===== src/rtl/dmem_arbiter.sv =====
// Two-port data-memory arbiter: round-robin grant, one-cycle issue, registered response.
// Port 0 is the core LSU, port 1 the debug/DMA loader. Alignment and range are checked
// before issue; a bad access skips the write and returns err_o with zero data.
module dmem_arbiter #(
  parameter int unsigned            DATA_WIDTH = 32,
  parameter logic [DATA_WIDTH-1:0]  ADDR_LIMIT = 32'h0001_FFFF
) (
  input  logic                  clk,
  input  logic                  rst_n,
  input  logic                  req0,
  input  logic [DATA_WIDTH-1:0] addr0,
  input  logic                  we0,
  input  logic [2:0]            ctrl0,
  input  logic [DATA_WIDTH-1:0] wd0,
  input  logic                  req1,
  input  logic [DATA_WIDTH-1:0] addr1,
  input  logic                  we1,
  input  logic [2:0]            ctrl1,
  input  logic [DATA_WIDTH-1:0] wd1,
  output logic                  gnt0,
  output logic                  gnt1,
  output logic                  rvalid0,
  output logic                  rvalid1,
  output logic [DATA_WIDTH-1:0] rd_o,
  output logic                  err_o,
  output logic [DATA_WIDTH-1:0] mem_a,
  output logic [2:0]            mem_ctrl,
  output logic                  mem_we,
  output logic [DATA_WIDTH-1:0] mem_wd,
  input  logic [DATA_WIDTH-1:0] mem_rd
);

  typedef enum logic [1:0] {StIdle, StIssue, StResp} state_e;

  state_e                r_state;
  logic                  r_ptr;
  logic                  r_owner;
  logic [DATA_WIDTH-1:0] r_addr;
  logic                  r_we;
  logic [2:0]            r_ctrl;
  logic [DATA_WIDTH-1:0] r_wd;
  logic                  r_bad;
  logic [DATA_WIDTH-1:0] r_rd;
  logic                  r_err;
  logic                  r_rvalid0;
  logic                  r_rvalid1;

  logic                  w_accept;
  logic                  w_pick1;
  logic                  w_any;
  logic [DATA_WIDTH-1:0] w_addr;
  logic                  w_we;
  logic [2:0]            w_ctrl;
  logic [DATA_WIDTH-1:0] w_wd;
  logic [DATA_WIDTH:0]   w_size;
  logic [DATA_WIDTH:0]   w_last;
  logic                  w_misalign;
  logic                  w_bad;

  // Grant decision: only in IDLE/RESP; pointer breaks ties, a lone requester always wins.
  always_comb begin
    w_accept = rst_n & (r_state != StIssue);
    w_pick1  = req1 & (~req0 | r_ptr);
    gnt0     = w_accept & req0 & ~w_pick1;
    gnt1     = w_accept & w_pick1;
    w_any    = gnt0 | gnt1;
  end

  // Winner field mux and the bad-access check on the fields about to be latched.
  always_comb begin
    w_addr = w_pick1 ? addr1 : addr0;
    w_we   = w_pick1 ? we1   : we0;
    w_ctrl = w_pick1 ? ctrl1 : ctrl0;
    w_wd   = w_pick1 ? wd1   : wd0;
    unique case (w_ctrl[1:0])
      2'b00:   w_size = (DATA_WIDTH+1)'(1);
      2'b01:   w_size = (DATA_WIDTH+1)'(2);
      2'b10:   w_size = (DATA_WIDTH+1)'(4);
      default: w_size = (DATA_WIDTH+1)'(1);
    endcase
    // One extra bit so an access near the top of the address space cannot wrap to a small value.
    w_last     = {1'b0, w_addr} + w_size - (DATA_WIDTH+1)'(1);
    w_misalign = ((w_ctrl[1:0] == 2'b01) && w_addr[0]) ||
                 ((w_ctrl[1:0] == 2'b10) && (w_addr[1:0] != 2'b00));
    w_bad      = (w_ctrl[1:0] == 2'b11) || w_misalign || (w_last > {1'b0, ADDR_LIMIT});
  end

  // Arbiter FSM: latch on grant, issue for one cycle, then strobe the owner's rvalid.
  always_ff @(posedge clk or negedge rst_n) begin
    if (!rst_n) begin
      r_state   <= StIdle;
      r_ptr     <= 1'b0;
      r_owner   <= 1'b0;
      r_addr    <= '0;
      r_we      <= 1'b0;
      r_ctrl    <= '0;
      r_wd      <= '0;
      r_bad     <= 1'b0;
      r_rd      <= '0;
      r_err     <= 1'b0;
      r_rvalid0 <= 1'b0;
      r_rvalid1 <= 1'b0;
    end else begin
      r_rvalid0 <= 1'b0;
      r_rvalid1 <= 1'b0;
      unique case (r_state)
        StIdle, StResp: begin
          if (w_any) begin
            r_owner <= w_pick1;
            r_addr  <= w_addr;
            r_we    <= w_we;
            r_ctrl  <= w_ctrl;
            r_wd    <= w_wd;
            r_bad   <= w_bad;
            r_ptr   <= ~w_pick1;
            r_state <= StIssue;
          end else begin
            r_state <= StIdle;
          end
        end
        StIssue: begin
          r_rd      <= (r_bad | r_we) ? '0 : mem_rd;
          r_err     <= r_bad;
          r_rvalid0 <= ~r_owner;
          r_rvalid1 <= r_owner;
          r_state   <= StResp;
        end
        default: r_state <= StIdle;
      endcase
    end
  end

  // Memory side holds the last latched request; the write strobe exists only in ISSUE.
  always_comb begin
    mem_a    = r_addr;
    mem_ctrl = r_ctrl;
    mem_wd   = r_wd;
    mem_we   = rst_n & (r_state == StIssue) & r_we & ~r_bad;
    rd_o     = r_rd;
    err_o    = r_err;
    rvalid0  = r_rvalid0;
    rvalid1  = r_rvalid1;
  end

endmodule


===== config.mk =====
export PLATFORM = ihp-sg13g2
export DESIGN_NAME = dmem_arbiter
export DESIGN_NICKNAME = d
export VERILOG_FILES = /design/src/rtl/dmem_arbiter.sv
export SDC_FILE = /design/constraint.sdc
export NUM_CORES = 1
export LEC_CHECK = 0
export BUFFER_PORTS_ARGS = -buffer_cell sg13g2_buf_2
export CAP_MARGIN = 20
export CORE_UTILIZATION = 30
export CTS_BUF_LIST = sg13g2_buf_8
export CTS_CLUSTER_SIZE = 7
export DETAILED_ROUTE_END_ITERATION = 12
export GPL_TIMING_DRIVEN = 0
export HOLD_SLACK_MARGIN = 0.05
export SLEW_MARGIN = 20
export SYNTH_ARGS = -nofsm -noshare
export SYNTH_HDL_FRONTEND = slang
export SYNTH_SLANG_ARGS = --single-unit

===== constraint.sdc =====
create_clock -name clk -period 1.8 [get_ports clk]
set_input_delay 0.09 -clock clk [delete_from_list [all_inputs] [get_ports clk]]
set_output_delay 0.09 -clock clk [all_outputs]
set_load 0.05 [all_outputs]

==> results of run 1 <==
==> critical path: stages (launching register included) <==
cell and delay (ps):
dfrbpq_2 200, nand2b_2 140, buf_1 150, nand3_1 180, a221oi_1 240, or3_2 180, buf_1 90, buf_1 80
or4_1 80, mux2_1 100, nand3_1 120, nor4_2 170, a22oi_1 110
==> metrics by stage <==
step	hold slack (ps)	power, mW	util (%)	setup TNS, ps	area (µm²)
floorplan	187.0	4.919	-	0	12470
global placement	264.7	5.612	36.37	-50070	14830
detailed placement	270.0	5.691	37.79	-40970	15410
CTS	68.70	7.211	41.39	-123.2	16880
global route	60.62	7.492	41.98	-271.1	17120
finish	90.48	7.235	41.98	-160.9	17120
==> report_power, final <==
| part | total (mW) | switching, mW | internal, mW |
|---|---|---|---|
| sequential | 3.71 | 0.104 | 3.60 |
| clock | 1.33 | 0.634 | 0.697 |
| combinational | 2.20 | 1.34 | 0.860 |
| total | 7.24 | 2.07 | 5.16 |
==> metal layers <==
metal   up-vias  wire, µm  track usage [%]
Metal1     3828         -                -
Metal4       12      1833           0.1378
Metal5        -       174          0.07843
Metal2     3717     19440            21.70
Metal3      318     22020            17.41
==> logic make-up after synthesis <==
family,count (synthesis),share of synthesized area (%)
buf+inv,162,9.752
xor+xnor,9,1.048
mux,52,7.569
compound gates,220,18.07
flops,108,42.44
simple gates,265,21.12
==> sequential cells by signal, summed over array words and instances (netlist names) <==
register	flops
err_o	1
rd_o	32
r_owner	1
r_ptr	1
rvalid1	1
mem_wd	32
mem_a	32
r_state	2
mem_ctrl	3
rvalid0	1
r_bad	1
r_we	1
==> worst min path at each step <==
| stage | end | from | cells after the start |
|---|---|---|---|
| 6_report | mem_a[30] | addr1[30] | 3 |
| 2_1_floorplan | err_o | rst_n | 0 |
| 5_1_grt | mem_wd[1] | wd1[1] | 3 |
| 4_1_cts | mem_a[30] | addr1[30] | 3 |
| 3_5_place_dp | rd_o[25] | mem_rd[25] | 3 |
| 3_3_place_gp | rd_o[29] | mem_rd[29] | 3 |
==> cell type report <==
class,instances,area [µm²],area share (%)
Clock inverter,4,21.77,0.1272
Multi-Input combinational cell,546,5993,35.02
Timing Repair Buffer,401,4052,23.67
Sequential cell,108,5293,30.92
Buffer,74,881.8,5.152
Clock buffer,17,401.0,2.343
Inverter,86,473.6,2.767
==> placed cells by master, fill, tap and decap left out, types with 3 or more instances in the layout <==
master	count
or2_1	5
and4_1	8
a21oi_1	30
nand2_1	45
buf_1	131
buf_4	9
a22oi_1	82
nand4_1	16
inv_1	89
nand3b_1	41
and3_1	8
xnor2_1	6
dfrbpq_1	107
nor2b_1	4
nand2b_1	6
a221oi_1	11
or4_1	5
mux2_1	51
buf_16	10
xor2_1	3
nand3_1	32
buf_8	32
and2_1	29
nor3_1	20
dlygate4sd3_1	32
o21ai_1	81
nor4_2	3
nor2_1	23
buf_2	278
a21o_1	14
and3_2	3
nor4_1	10
==> what timing repair did <==
action	4_1_cts	5_1_grt
endpoints found under the hold margin	32	0
endpoints found under the setup margin	69	27
gates resized for setup	66	16
hold buffers	32	0
setup buffers	16	14
pin swaps	11	15
==> reports/qor.txt, run 1 <==
drt drc = 0
worst-case reg-to-reg path depth = 12
# IOs = 277
Fin. Hold Viols = 0
Worst R2R Setup Slack = -160 ps
Area Overhead vs Synth = 37.27%
post-route setup slack = -160.9 ps
final net count = 1,406
Tot GR Track Use = 9.742%
clk sinks = 108
Post-Syn Area per Cell = 15.28 µm²
remaining antenna violation count = 0
r2r endpoint = r_bad
Die ar. = 57,060 µm²
Post-synth top cells = dfrbpq_1 (108), inv_1 (85), a22oi_1 (82)
Tmin final = 1961 ps
sequential share of the synthesized area = 42.44%
reg2reg start = r_ptr
Syn Inst Count = 816
top-count cell post-synth = dfrbpq_1
Initial Util = 30.58%
total global routing overflow = 0
worst skew pair latency = 240 ps
final non-filler cell total = 1,236
final period utilization = 108.9%
LEAKAGE = 1584 nW
PwrDens = 422.7 nW/µm²
Netlist cell types = 36
cell taking the most area after synthesis = dfrbpq_1
Max Buffers Root-to-Sink = 2
worst-margin pin slew = 337.7 ps
failing checks = max-fanout violations, negative setup slack
n_diodes = 0
die extent in x = 238.9 µm
first-pass GRT wire length = 61,920 µm
layout cell share with drive strength beyond 1 = 27.91%
initial antenna violation count = 0
Worst Setup End Kind = register
Crit Path Category = register to register
yosys warns = 1
Worst Hold Class = input pin to register
Inserted Clock Buffers = 17
CP required = 1900 ps
CP startpoint = r_ptr
Syn Nets = 988
# Taps = 0
synth top area cells = dfrbpq_1 (42%), mux2_1 (7.6%), a22oi_1 (7.1%)
CTS Root Cell = buf_8
Worst setup endpoint = r_bad
Synth top area share = 42.44%
status = finished, violations left
pre-CTS WS = -824.7 ps
Max IR drop VDD = 11,110 µV
Clock Skew = 8.106 ps
GPL Wtd Cong = 0.6052
via count = 7,875
largest net degree at the start of global routing = 17
Synth Cell Area = 12,470 µm²
drt pass-1 iters = 5
RSZ-0062 raised after global routing = true
core box area = 40,770 µm²
Max-Cap Viols = 0
count of final setup violators = 1
Clk pin slew, worst setup/hold paths = 50 ps
drt first-iter violations = 638
relative slew slack = 86.53%
drt wl/cell = 35.16 µm
WL final = 43,460 µm
Chip Height = 238.9 µm
#FFs+latches synth = 108
ys flop type = dfrbpq_1
Cells after DPL = 1,156
WP data arrival = 2060 ps
Final HPWL DP = 34,800 µm
# rows = 53
Max Fclk = 0.5100 GHz
H-Tree Depth = 4
CTS tree = built
Worst Path Max Fanout = 4
max-fanout violation count = 1
Layout fillers = 2,579
CP startpoint kind = register
Final Max Slew Viols = 0
Avg Vias per Cell = 6.371
IO Port Bufs = 260
vias in the first global route = 8,016
Power figures use the tool's default switching activity.
==> run 2: changes to the inputs <==
- GPL_ROUTABILITY_DRIVEN: default -> 1
- PLACE_DENSITY: default -> 0.61
==> run 2 against run 1 <==
Net effect:
- the run still ends with max-fanout violations, negative setup slack unresolved
- worst hold slack better by 6.0 ps
- clock-buffer cell count stayed put
- clock power hardly changed
- cell count is 0.16% lower
- sequential power hardly changed
- combinational power hardly changed
- setup slack worse by 56 ps
- register-to-register slack worse by 60 ps
- critical endpoint unchanged
- largest cell class unchanged
- largest power group unchanged
==> reports/qor.txt, run 2 (synthesis results as in run 1) <==
RSZ-0062 raised after global routing = true
vias in the first global route = 8,116
core box area = 40,770 µm²
final net count = 1,404
WP data arrival = 2110 ps
Clock Skew = 8.453 ps
Placed Instance Area = 15,400 µm²
Max Buffers Root-to-Sink = 2
n_diodes = 0
Clk pin slew, worst setup/hold paths = 40 ps
Tmin final = 2017 ps
Tot GR Track Use = 9.844%
Fin. Hold Viols = 0
Worst Setup End Kind = register
initial antenna violation count = 0
GPL Wtd Cong = 0.6094
largest net degree at the start of global routing = 17
register area = 5293 µm²
via count = 7,741
fin area = 17,040 µm²
# IOs = 277
Internal = 5.146 mW
max-fanout violation count = 1
Highest Signal Layer = Metal5
CP required = 1890 ps
clock share of power = 18.7%
CP startpoint kind = register
Max IR drop VDD = 7789 µV
remaining antenna violation count = 0
Inserted Clock Buffers = 17
Core Util, Final = 41.79%
CP cell instances = nand2b_2 > buf_1 > buf_1 > nand3_1 > a221oi_1 > or3_2 > a221oi_1 > buf_2 > or4_1 > and4_1 > nor4_2 > a22oi_1
WL final = 43,700 µm
Max Fclk = 0.4957 GHz
status = finished, violations left
Switching Fraction = 28.78%
H-Tree Depth = 4
Chip Height = 238.9 µm
sequential share of power = 51.3%
Layout fillers = 2,600
IO Port Bufs = 260
drt drc = 0
Avg Vias per Cell = 6.273
drt wl/cell = 35.42 µm
clk sinks = 108
drt first-iter violations = 436
Worst Hold Class = input pin to register
Worst Path Max Fanout = 4
final period utilization = 112.1%
Die ar. = 57,060 µm²
WL Metal4 = 2006 µm
layout cell share with drive strength beyond 1 = 28.28%
Setup TNS Final = -251.7 ps
net switching power = 2.080 mW
most frequent cells in the layout = buf_2 (280), buf_1 (124), dfrbpq_1 (107), inv_1 (89), a22oi_1 (82)
PwrDens = 424.1 nW/µm²
Crit Path Category = register to register
first-pass GRT wire length = 62,480 µm
largest stage delay on the critical path = 250 ps
total global routing overflow = 0
failing checks = max-fanout violations, negative setup slack
LEAKAGE = 1585 nW
Comb pwr share = 30.0%
Worst R2R Setup Slack = -220 ps
die extent in x = 238.9 µm
drt pass-1 iters = 5
Final Max Slew Viols = 0
relative slew slack = 85.00%
# Taps = 0
Initial Util = 30.58%
Area Overhead vs Synth = 36.67%
post-route setup slack = -217.4 ps
# rows = 53
Max-Cap Viols = 0
CTS tree = built
worst-margin pin slew = 376.2 ps
pre-CTS WS = -835.8 ps
CTS Root Cell = buf_8
commonest non-fill, non-tap cell in the layout = buf_2
Final HPWL DP = 35,100 µm
Metal3 routed WL = 22,120 µm
count of final setup violators = 2
CP max-delay cell = a221oi_1
area occupied by multi-input gates = 5991 µm²
Metal2 wire length = 19,350 µm
worst skew pair latency = 240 ps
-- run 2: stage by stage --
| stage | power, mW | cells | hold WS [ps] |
|---|---|---|---|
| floorplan | 4.919 | 816 | 187.0 |
| global placement | 5.619 | 1076 | 265.2 |
| detailed placement | 5.694 | 1155 | 269.4 |
| CTS | 7.251 | 1227 | 64.71 |
| global route | 7.522 | 1234 | 63.10 |
| finish | 7.227 | 1234 | 96.45 |
-- run 2: what timing repair did --
item,CTS,global route
endpoints found under the setup margin,69,25
setup buffers,21,7
hold buffers,32,0
pin swaps,16,11
endpoints found under the hold margin,32,0
gates resized for setup,66,18
-- run 2: worst max-delay path: cells and delay by family (launching register included) --
kind / cells / cell delay, ps
AOI/OAI and AO/OA: 3 / 420
and+or+nand+nor: 6 / 920
buffers and inverters: 3 / 320
DFF: 1 / 210
-- run 2: path summary, 6_finish.rpt --
check,from,endpoint,depth (start not counted)
worst min register to register,err_o,err_o,2
max in group asynchronous,rst_n,mem_wd[15],5
worst min-delay path,wd1[30],mem_wd[30],3
min in group asynchronous,rst_n,rd_o[31],3
worst max-delay path,r_ptr,r_bad,12
worst max register to register,r_ptr,r_bad,12
-- run 2: layer usage --
metal / track usage, % / vias up
Metal4: 0.6965 / 19
Metal2: 21.07 / 3645
Metal5: 0.09050 / -
Metal3: 17.82 / 254
Metal1: - / 3823
-- run 2: power groups by stage --
stage / Clock [mW] / Combinational [mW] / Sequential (mW)
3_5_place_dp: 0 / 1.95 / 3.74
3_3_place_gp: 0 / 1.88 / 3.74
4_1_cts: 1.41 / 2.13 / 3.71
2_1_floorplan: 0 / 0.693 / 4.23
5_1_grt: 1.49 / 2.30 / 3.73
6_report: 1.35 / 2.17 / 3.71
-- run 2: cell type report --
| type | count | area share [%] |
|---|---|---|
| multi-input cells | 546 | 35.16 |
| repair buffers | 399 | 23.57 |
| inverters | 86 | 2.779 |
| flip-flops and latches | 108 | 31.06 |
| clock inverters | 4 | 0.1278 |
| clock buffers | 17 | 2.353 |
| plain buffers | 74 | 4.951 |
==> run 3: changes to the inputs <==
- PLACE_DENSITY: 0.61 -> 0.63
- clock period: 1.8 -> 1.75 ns (I/O delays scaled with it)
==> run 3 against run 2 <==
Net effect:
- the run still ends with max-fanout violations, negative setup slack unresolved
- flip-flop and latch count unchanged
- non-clock buffer count down 2
- clock skew up 1.1 ps
- clock power about the same
- clock-buffer cell count unchanged
- utilization up 0.40 points
- power up 3.2%
- register-to-register slack about the same
==> reports/qor.txt, run 3 (synthesis results as in run 1) <==
Worst Setup End Kind = register
drt pass-1 iters = 6
layout cell share with drive strength beyond 1 = 27.92%
Final HPWL DP = 35,270 µm
core box area = 40,770 µm²
WHS Endpoint = mem_a[30]
final period utilization = 113.2%
reg2reg start = r_ptr
relative slew slack = 87.18%
Max Fclk = 0.5048 GHz
worst skew pair latency = 240 ps
Power Total = 7.458 mW
CP max-delay cell = or4_1
CP startpoint kind = register
Die ar. = 57,060 µm²
pre-CTS WS = -912.4 ps
initial antenna violation count = 0
failing checks = max-fanout violations, negative setup slack
H-Tree Depth = 4
max-fanout violation count = 1
Initial Util = 30.58%
Inserted Clock Buffers = 17
Max IR drop VDD = 7070 µV
WP data arrival = 2070 ps
Tot GR Track Use = 9.851%
RSZ-0062 raised after global routing = true
GPL Wtd Cong = 0.6079
Crit Path Category = register to register
vias in the first global route = 7,997
r2r endpoint = r_bad
Final Max Slew Viols = 0
# rows = 53
Worst Hold Class = input pin to register
IO Port Bufs = 260
most frequent cells in the layout = buf_2 (277), buf_1 (126), dfrbpq_1 (107), inv_1 (89), a22oi_1 (82)
drt wl/cell = 35.68 µm
hold_sp = addr1[30]
Worst R2R Setup Slack = -230 ps
PwrDens = 433.6 nW/µm²
LEAKAGE = 1581 nW
Tmin final = 1981 ps
Clk pin slew, worst setup/hold paths = 40 ps
Clock Skew = 9.582 ps
commonest non-fill, non-tap cell in the layout = buf_2
CP required = 1840 ps
largest net degree at the start of global routing = 17
remaining antenna violation count = 0
first-pass GRT wire length = 62,490 µm
status = finished, violations left
via count = 7,962
Fin. Hold Viols = 0
worst-case reg-to-reg path depth = 11
drt first-iter violations = 515
largest stage delay on the critical path = 240 ps
drt drc = 0
final net count = 1,402
# IOs = 277
Worst Path Max Fanout = 4
worst-margin pin slew = 321.4 ps
fin area = 17,200 µm²
clk sinks = 108
die extent in x = 238.9 µm
Worst Hold Margin = 84.91 ps
register area = 5293 µm²
Top delay family on crit path = simple AND/OR/NAND/NOR gates
n_diodes = 0
Chip Height = 238.9 µm
Max Buffers Root-to-Sink = 2
hold path cells = 3
area occupied by multi-input gates = 5986 µm²
# Taps = 0
Area Overhead vs Synth = 37.97%
CTS Root Cell = buf_8
count of final setup violators = 1
Critical path buffers and inverters = 2
Avg Vias per Cell = 6.463
Layout fillers = 2,566
WL final = 43,960 µm
Max-Cap Viols = 0
Placed Instance Area = 15,410 µm²
total global routing overflow = 0
CP cell instances = nand2b_2 > buf_1 > buf_1 > nand3_1 > a221oi_1 > or3_2 > a221oi_1 > or4_1 > and4_1 > nor4_2 > a22oi_1
post-route setup slack = -230.9 ps
CTS tree = built
==> run 3: how the worst max path moves through the flow <==
stage	from	endpoint	slack (ps)	cells past startpoint
2_1_floorplan	r_ptr	r_bad	210	12
3_3_place_gp	rst_n	r_bad	-1140	10
3_5_place_dp	req1	mem_a[17]	-910	14
4_1_cts	r_ptr	r_bad	-190	13
5_1_grt	r_ptr	r_bad	-330	12
6_report	r_ptr	r_bad	-230	11
==> run 3: worst register-to-register path, stage delays in order (launching register included) <==
cell and delay (ps):
dfrbpq_2 200, nand2b_2 140, buf_1 90, buf_1 120, nand3_1 170, a221oi_1 220, or3_2 180, a221oi_1 80
or4_1 240, and4_1 110, nor4_2 170, a22oi_1 130
==> run 3: what timing repair did <==
item	4_1_cts	5_1_grt
hold buffers	32	0
setup endpoints to repair	72	28
endpoints found under the hold margin	32	0
gates resized for setup	73	15
setup buffers	17	8
pin swaps	11	13
==> run 3: metrics by stage <==
stage          cells  setup TNS [ps]  utilization [%]
2_1_floorplan    816               0                -
3_3_place_gp    1076          -55010            36.37
3_5_place_dp    1156          -44840            37.79
4_1_cts         1224          -190.5            41.67
5_1_grt         1232          -363.4            42.19
6_report        1232          -230.9            42.19
==> run 3: power breakdown <==
part / switching (mW) / internal (mW) / total, mW
clock network: 0.636 / 0.717 / 1.35
logic: 1.38 / 0.908 / 2.29
registers: 0.106 / 3.71 / 3.81
==> run 3: routing by layer <==
layer	track usage [%]	vias to the layer above	routed length [µm]
Metal1	-	3810	-
Metal4	0.1837	11	2250
Metal3	17.67	331	22290
Metal5	0	-	90
Metal2	21.91	3810	19330
==> run 3: layout make-up <==
type / instances / share of cell area, %
Clock buffer: 17 / 2.331
Inverter: 86 / 2.753
Multi-Input combinational cell: 546 / 34.80
Sequential cell: 108 / 30.77
Clock inverter: 4 / 0.1266
Buffer: 74 / 5.516
Timing Repair Buffer: 397 / 23.71
